--- src/rtl/jk_excitation_driver.sv ---
// ---------------------------------------------------------------------------
// jk_excitation_driver
//
// Drive side of a WIDTH-bit bank of JK flip-flops that shares clk. Desired
// next-state vectors are queued in a small FIFO. Each target is served in
// three cycles:
//   IDLE  - pop the head, derive per-bit J/K from the bank's current Q and
//           the target, register them, and raise the bank clock enable.
//   DRIVE - flop_en is high for exactly this cycle; the bank updates on the
//           closing edge.
//   CHECK - compare the bank's new Q against the latched target. A
//           difference produces a one-cycle mismatch pulse and bumps a
//           saturating error counter.
//
// Parameters
//   WIDTH    bits in the driven JK bank / target vector width
//   DEPTH    target FIFO entries (power of 2, >= 2)
//   DC_FILL  don't-care J/K resolution: 0 = set/reset only, 1 = prefer toggle
//
// Ports
//   clk        in   1      clock, all state on posedge
//   rst_n      in   1      synchronous active-low reset
//   tgt_valid  in   1      target vector offered
//   tgt_data   in   WIDTH  desired next Q of the bank
//   tgt_ready  out  1      FIFO can accept (registered occupancy only)
//   q_in       in   WIDTH  current Q of the driven bank
//   j_out      out  WIDTH  J inputs to the bank (registered)
//   k_out      out  WIDTH  K inputs to the bank (registered)
//   flop_en    out  1      one-cycle clock enable to the bank (registered)
//   busy       out  1      FSM not IDLE, or FIFO not empty
//   mismatch   out  1      one-cycle pulse: bank state != target after update
//   err_cnt    out  8      saturating count of mismatches
// ---------------------------------------------------------------------------
module jk_excitation_driver #(
  parameter int WIDTH   = 4,
  parameter int DEPTH   = 4,
  parameter int DC_FILL = 0
) (
  input  logic             clk,
  input  logic             rst_n,
  input  logic             tgt_valid,
  input  logic [WIDTH-1:0] tgt_data,
  output logic             tgt_ready,
  input  logic [WIDTH-1:0] q_in,
  output logic [WIDTH-1:0] j_out,
  output logic [WIDTH-1:0] k_out,
  output logic             flop_en,
  output logic             busy,
  output logic             mismatch,
  output logic [7:0]       err_cnt
);

  localparam int AW = (DEPTH > 1) ? $clog2(DEPTH) : 1;

  localparam logic [1:0] ST_IDLE  = 2'd0;
  localparam logic [1:0] ST_DRIVE = 2'd1;
  localparam logic [1:0] ST_CHECK = 2'd2;

  localparam logic [AW:0]   CNT_FULL = (AW+1)'(DEPTH);
  localparam logic [AW:0]   CNT_ZERO = '0;
  localparam logic [AW:0]   CNT_ONE  = (AW+1)'(1);
  localparam logic [AW-1:0] PTR_ONE  = AW'(1);

  // Per-bit excitation table. The don't-care entry takes the DC_FILL value:
  // with 0 the bank only ever sees set/reset/hold, with 1 every changing
  // bit is driven as a toggle and every holding bit keeps one input active.
  function automatic logic [2*WIDTH-1:0] excite(
    input logic [WIDTH-1:0] cur,
    input logic [WIDTH-1:0] nxt
  );
    logic [WIDTH-1:0] j;
    logic [WIDTH-1:0] k;
    logic             dc;
    dc = (DC_FILL != 0);
    j  = '0;
    k  = '0;
    for (int i = 0; i < WIDTH; i++) begin
      case ({cur[i], nxt[i]})
        2'b00:   begin j[i] = 1'b0; k[i] = dc;   end
        2'b01:   begin j[i] = 1'b1; k[i] = dc;   end
        2'b10:   begin j[i] = dc;   k[i] = 1'b1; end
        default: begin j[i] = dc;   k[i] = 1'b0; end
      endcase
    end
    return {j, k};
  endfunction

  // Error counter holds at all-ones instead of wrapping.
  function automatic logic [7:0] sat_inc(input logic [7:0] v);
    return (v == 8'hFF) ? v : v + 8'd1;
  endfunction

  logic [1:0]       state;
  logic [WIDTH-1:0] fifo_mem [DEPTH];
  logic [AW-1:0]    wr_ptr;
  logic [AW-1:0]    rd_ptr;
  logic [AW:0]      count;
  logic [WIDTH-1:0] head;
  logic [WIDTH-1:0] tgt_q;
  logic             full;
  logic             push;
  logic             pop;

  assign full      = (count == CNT_FULL);
  assign tgt_ready = ~full;
  assign push      = tgt_valid & ~full;
  assign pop       = (state == ST_IDLE) & (count != CNT_ZERO);
  assign head      = fifo_mem[rd_ptr];
  assign busy      = (state != ST_IDLE) | (count != CNT_ZERO);

  // ---- target FIFO: storage (data only, never reset) ----
  always_ff @(posedge clk) begin
    if (push) begin
      fifo_mem[wr_ptr] <= tgt_data;
    end
  end

  // ---- target FIFO: pointers and occupancy ----
  // Pointers are AW bits wide, so wrap-around falls out of the arithmetic
  // for a power-of-two DEPTH.
  always_ff @(posedge clk) begin
    if (!rst_n) begin
      wr_ptr <= '0;
      rd_ptr <= '0;
      count  <= '0;
    end else begin
      if (push) begin
        wr_ptr <= wr_ptr + PTR_ONE;
      end
      if (pop) begin
        rd_ptr <= rd_ptr + PTR_ONE;
      end
      case ({push, pop})
        2'b10:   count <= count + CNT_ONE;
        2'b01:   count <= count - CNT_ONE;
        default: count <= count;
      endcase
    end
  end

  // ---- issue: latch the popped target for the later check ----
  always_ff @(posedge clk) begin
    if (pop) begin
      tgt_q <= head;
    end
  end

  // ---- control FSM and registered bank outputs ----
  // j_out/k_out are reset because the bank sees them directly; outside an
  // issue they hold their last value.
  always_ff @(posedge clk) begin
    if (!rst_n) begin
      state    <= ST_IDLE;
      j_out    <= '0;
      k_out    <= '0;
      flop_en  <= 1'b0;
      mismatch <= 1'b0;
      err_cnt  <= 8'd0;
    end else begin
      flop_en  <= 1'b0;
      mismatch <= 1'b0;
      case (state)
        ST_IDLE: begin
          if (pop) begin
            {j_out, k_out} <= excite(q_in, head);
            flop_en        <= 1'b1;
            state          <= ST_DRIVE;
          end
        end
        ST_DRIVE: begin
          state <= ST_CHECK;
        end
        ST_CHECK: begin
          if (q_in != tgt_q) begin
            mismatch <= 1'b1;
            err_cnt  <= sat_inc(err_cnt);
          end
          state <= ST_IDLE;
        end
        default: begin
          state <= ST_IDLE;
        end
      endcase
    end
  end

endmodule

--- config.mk ---
export PLATFORM = ihp-sg13g2
export DESIGN_NAME = jk_excitation_driver
export DESIGN_NICKNAME = d
export VERILOG_FILES = /design/src/rtl/jk_excitation_driver.sv
export SDC_FILE = /design/constraint.sdc
export NUM_CORES = 1
export LEC_CHECK = 0
export ABC_AREA = 1
export ABC_CLOCK_PERIOD_IN_PS = 1100
export BUFFER_PORTS_ARGS = -buffer_cell sg13g2_buf_2
export CELL_PAD_IN_SITES_DETAIL_PLACEMENT = 1
export CELL_PAD_IN_SITES_GLOBAL_PLACEMENT = 1
export CORE_MARGIN = 22
export CORE_UTILIZATION = 25
export CTS_CLUSTER_SIZE = 5
export DETAILED_ROUTE_END_ITERATION = 16
export PLACE_DENSITY = 0.6
export SLEW_MARGIN = 20
export SYNTH_ARGS = -nofsm -noshare
export SYNTH_HDL_FRONTEND = slang
export SYNTH_SLANG_ARGS = --single-unit
--- constraint.sdc ---
create_clock -name clk -period 1.1 [get_ports clk]
set_input_delay 0.165 -clock clk [delete_from_list [all_inputs] [get_ports clk]]
set_output_delay 0.165 -clock clk [all_outputs]
set_load 0.02 [all_outputs]
==> impl_metrics.json <==
{
  "outcome": "finished, final reports clean",
  "slew_violations": 0,
  "hold_depth": 3,
  "taps": 0,
  "n_fill_cell": 1253,
  "power_switching_mw": 1.42,
  "portBuffers": 30,
  "grt_util_all_layers_pct": 3.67,
  "p_seq_share_pct": 59.6,
  "critPathArrivalTime_ns": 1.17,
  "cts_buffers": 9,
  "setup_tns_ns": 0,
  "cts_tree": "done",
  "yosysWarnings": 1,
  "worst-r2r-cell-count": 8,
  "worstMarginPinSlew_ns": 0.232,
  "grt_max_degree": 9,
  "hold_slack_ns": 0.117,
  "worstHoldEndpoint": "count[2]$_SDFFE_PN0P_",
  "crit_chain": "nand2_2 > nor3_2 > nand4_1 > buf_2 > buf_1 > buf_1 > nand3_1 > a21oi_1",
  "die_h_um": 173,
  "min-delay-start": "rst_n",
  "grt_pass1_wl_mm": 12.7,
  "path_buf_inv": 3,
  "internal-power_mw": 3.96,
  "dp_hpwl_mm": 6.11,
  "period_minus_slack_ns": 1.06,
  "ant_nets": 0,
  "die_w_um": 173,
  "gp_congestion": 0.500,
  "root_buffer": "buf_4",
  "switching_share_pct": 26.4,
  "cp_data_required_time_ns": 1.21,
  "setup_viol": 0,
  "syn_area_mm2": 0.00419,
  "areaGrowthSynthToFinish_pct": 24.7,
  "dieArea_mm2": 0.0301,
  "dpl-instance-area_mm2": 0.00491,
  "regToRegSetupSlack_ns": 0.04,
  "routed_wl_mm": 8.07,
  "p_clk_share_pct": 13.8,
  "clock_path_buffers": 2,
  "top_layer_used": "Metal4",
  "wl_metal2_mm": 4.46,
  "irDropWorstVdd_mv": 6.85,
  "drt_iter0_drc": 39,
  "wl_per_cell_um": 21.1,
  "first_pass_iters": 4,
  "postSynthAreaPerCell_um2": 15.8,
  "reg2reg_from": "err_cnt[1]$_SDFFE_PN0P_",
  "slew_headroom_pct": 90.8,
  "metal4_length_um": 7,
  "period_share_pct": 96.3,
  "vias_per_cell": 4.98,
  "clk_pin_slew_ns": 0.05,
  "ctsHtreeMaxLevel": 3,
  "dr_wl_metal3_mm": 3.60,
  "endpoint_kind": "flip-flop",
  "critPathKind": "flip-flop to flip-flop",
  "grt_overflow": 0,
  "cellPowerDensity_mw_per_mm2": 1030,
  "hp-class": "primary input to flip-flop",
  "finClkSkew_ns": 0.00419,
  "num_rows": 34,
  "startpoint_type": "flip-flop",
  "p_comb_share_pct": 26.6,
  "hold_viol_final": 0,
  "crit_top_cell": "buf_1",
  "drive_above_1_share_pct": 18.3,
  "cp_top_family": "simple AND/OR/NAND/NOR gates",
  "cp_max_fo": 5,
  "clock_sinks": 49,
  "nets": 389,
  "final_cell_area_mm2": 0.00523,
  "num_vias": 1909,
  "dp.cells": 356,
  "n_antenna_cell": 0,
  "ys_seq_elements": 49,
  "power_mw": 5.38,
  "core_area_mm2": 0.0166,
  "cpPeakStageDelay_ns": 0.20,
  "rsz0062_at_grt": "yes",
  "drc": 0,
  "max_clock_freq_ghz": 0.944,
  "leakage_nw": 690,
  "ios": 31,
  "clk_latency_ns": 0.23,
  "crit_slowest_cell": "dfrbpq_2",
  "rr_endpoint": "err_cnt[4]$_SDFFE_PN0P_",
  "antenna_found_initial": 0,
  "ys_types": 25,
  "grt_pass1_vias": 2143,
  "ys_seq_area_share_pct": 57.3,
  "drv_cap": 0,
  "final_cells": 383,
  "postSynthCellCount": 265,
  "drv_fanout": 0,
  "initial_core_util_pct": 25.2
}
layout by cell type, fill, tap and decap left out, drive strengths merged:
cell type	synthesis	final
nand4	1	1
a21oi	17	17
nand3	11	11
dfrbpq	49	49
a22oi	4	4
nor2	26	26
tiehi	1	49
inv	34	41
buf	6	69
nor3	10	10
nand2	62	62
xor2	1	1
a21o	4	4
xnor2	7	7
mux2	1	1
nor2b	3	3
a221oi	2	2
and2	1	1
nand2b	3	3
o21ai	22	22
flip-flops by register name, summed over array words and instances, names as in the netlist, named ones only:
register,cells
fifo_mem,16
err_cnt,8
j_out,4
k_out,4
tgt_q,4
count,3
rd_ptr,2
state,2
wr_ptr,2
flop_en,1
mismatch,1
power by group through the flow:
stage,clock [mW],sequential [mW],combinational [mW]
finish,0.740,3.21,1.43
floorplan,0,3.26,0.830
global route,0.859,3.24,1.63
global placement,0,3.23,1.31
detailed placement,0,3.24,1.33
CTS,0.787,3.20,1.34
through the flow:
stage / setup WS, ns / utilization [%]
after floorplan: 0.0325 / -
after global placement: 0.0519 / 29.6
after detailed placement: 0.0402 / 29.6
after CTS: 0.0225 / 30.6
after global routing: -0.0551 / 31.5
final: 0.0406 / 31.5
worst reg2reg max path, delay by kind of cell, from the launching register on:
kind / cells / stage delay (ns)
AND/OR/NAND/NOR: 4 / 0.40
flip-flops: 1 / 0.20
buffers and inverters: 3 / 0.28
AO/OA/AOI/OAI: 1 / 0.06
Yosys cell counts:
cell type,instances,area share [%]
a21oi_1,17,3.7
and2_1,1,0.22
buf_1,5,0.87
nor3_1,9,1.9
a21o_1,4,1.2
xor2_1,1,0.35
nand3_1,11,2.4
dfrbpq_1,49,57
a22oi_1,4,1.0
inv_2,2,0.35
nand2_2,5,1.3
nor3_2,1,0.39
buf_2,1,0.22
tiehi,1,0.17
nor2b_1,3,0.65
a221oi_1,2,0.69
nand2_1,57,9.9
nand2b_1,3,0.65
o21ai_1,22,4.8
mux2_1,1,0.43
nand4_1,1,0.26
inv_1,32,4.2
nor2_1,24,4.2
xnor2_1,7,2.4
nor2_2,2,0.52
cell families (layout without fill, tap and decap cells):
logic type             after synthesis  count (layout)  share of synthesized area, %
AO/OA/AOI/OAI                       49              49                          11.4
other                                1              49                         0.173
buffers and inverters               40             110                          5.59
multiplexers                         1               1                         0.433
XOR/XNOR                             8               8                          2.77
flip-flops                          49              49                          57.3
AND/OR/NAND/NOR                    117             117                          22.3
worst max path at each step:
stage | endpoint | depth (start not counted) | slack, ns | start
6_report | err_cnt[4]$_SDFFE_PN0P_ | 8 | 0.04 | err_cnt[1]$_SDFFE_PN0P_
4_1_cts | k_out[0]$_SDFFE_PN0P_ | 8 | 0.02 | count[0]$_SDFFE_PN0P_
3_5_place_dp | k_out[0]$_SDFFE_PN0P_ | 8 | 0.04 | count[0]$_SDFFE_PN0P_
2_1_floorplan | err_cnt[0]$_SDFFE_PN0P_ | 7 | 0.03 | err_cnt[0]$_SDFFE_PN0P_
5_1_grt | err_cnt[3]$_SDFFE_PN0P_ | 8 | -0.06 | err_cnt[1]$_SDFFE_PN0P_
3_3_place_gp | err_cnt[5]$_SDFFE_PN0P_ | 9 | 0.05 | q_in[3]
per-layer routing:
metal	global-route usage, %	vias to the layer above
Metal1	-	1070
Metal2	8.90	835
Metal3	6.10	4
Metal4	0	0
Metal5	0	-
repair_timing:
action                                  4_1_cts  5_1_grt
setup buffers                                 0       12
endpoints found under the setup margin        1       34
resized for setup                             1       17
cloned                                        0        0
hold buffers                                  0        0
pin swaps                                     0        8
area by class of cell:
| class | count | area, µm² | area share, % |
|---|---|---|---|
| multi-input cells | 175 | 1580 | 30.2 |
| repair buffers | 60 | 523 | 10.0 |
| tie cells | 49 | 356 | 6.81 |
| flip-flops and latches | 49 | 2410 | 46.1 |
| clock buffers | 9 | 131 | 2.50 |
| clock inverters | 7 | 38.1 | 0.729 |
| inverters | 34 | 191 | 3.65 |
Note: power is estimated with default switching activity, not from simulation.
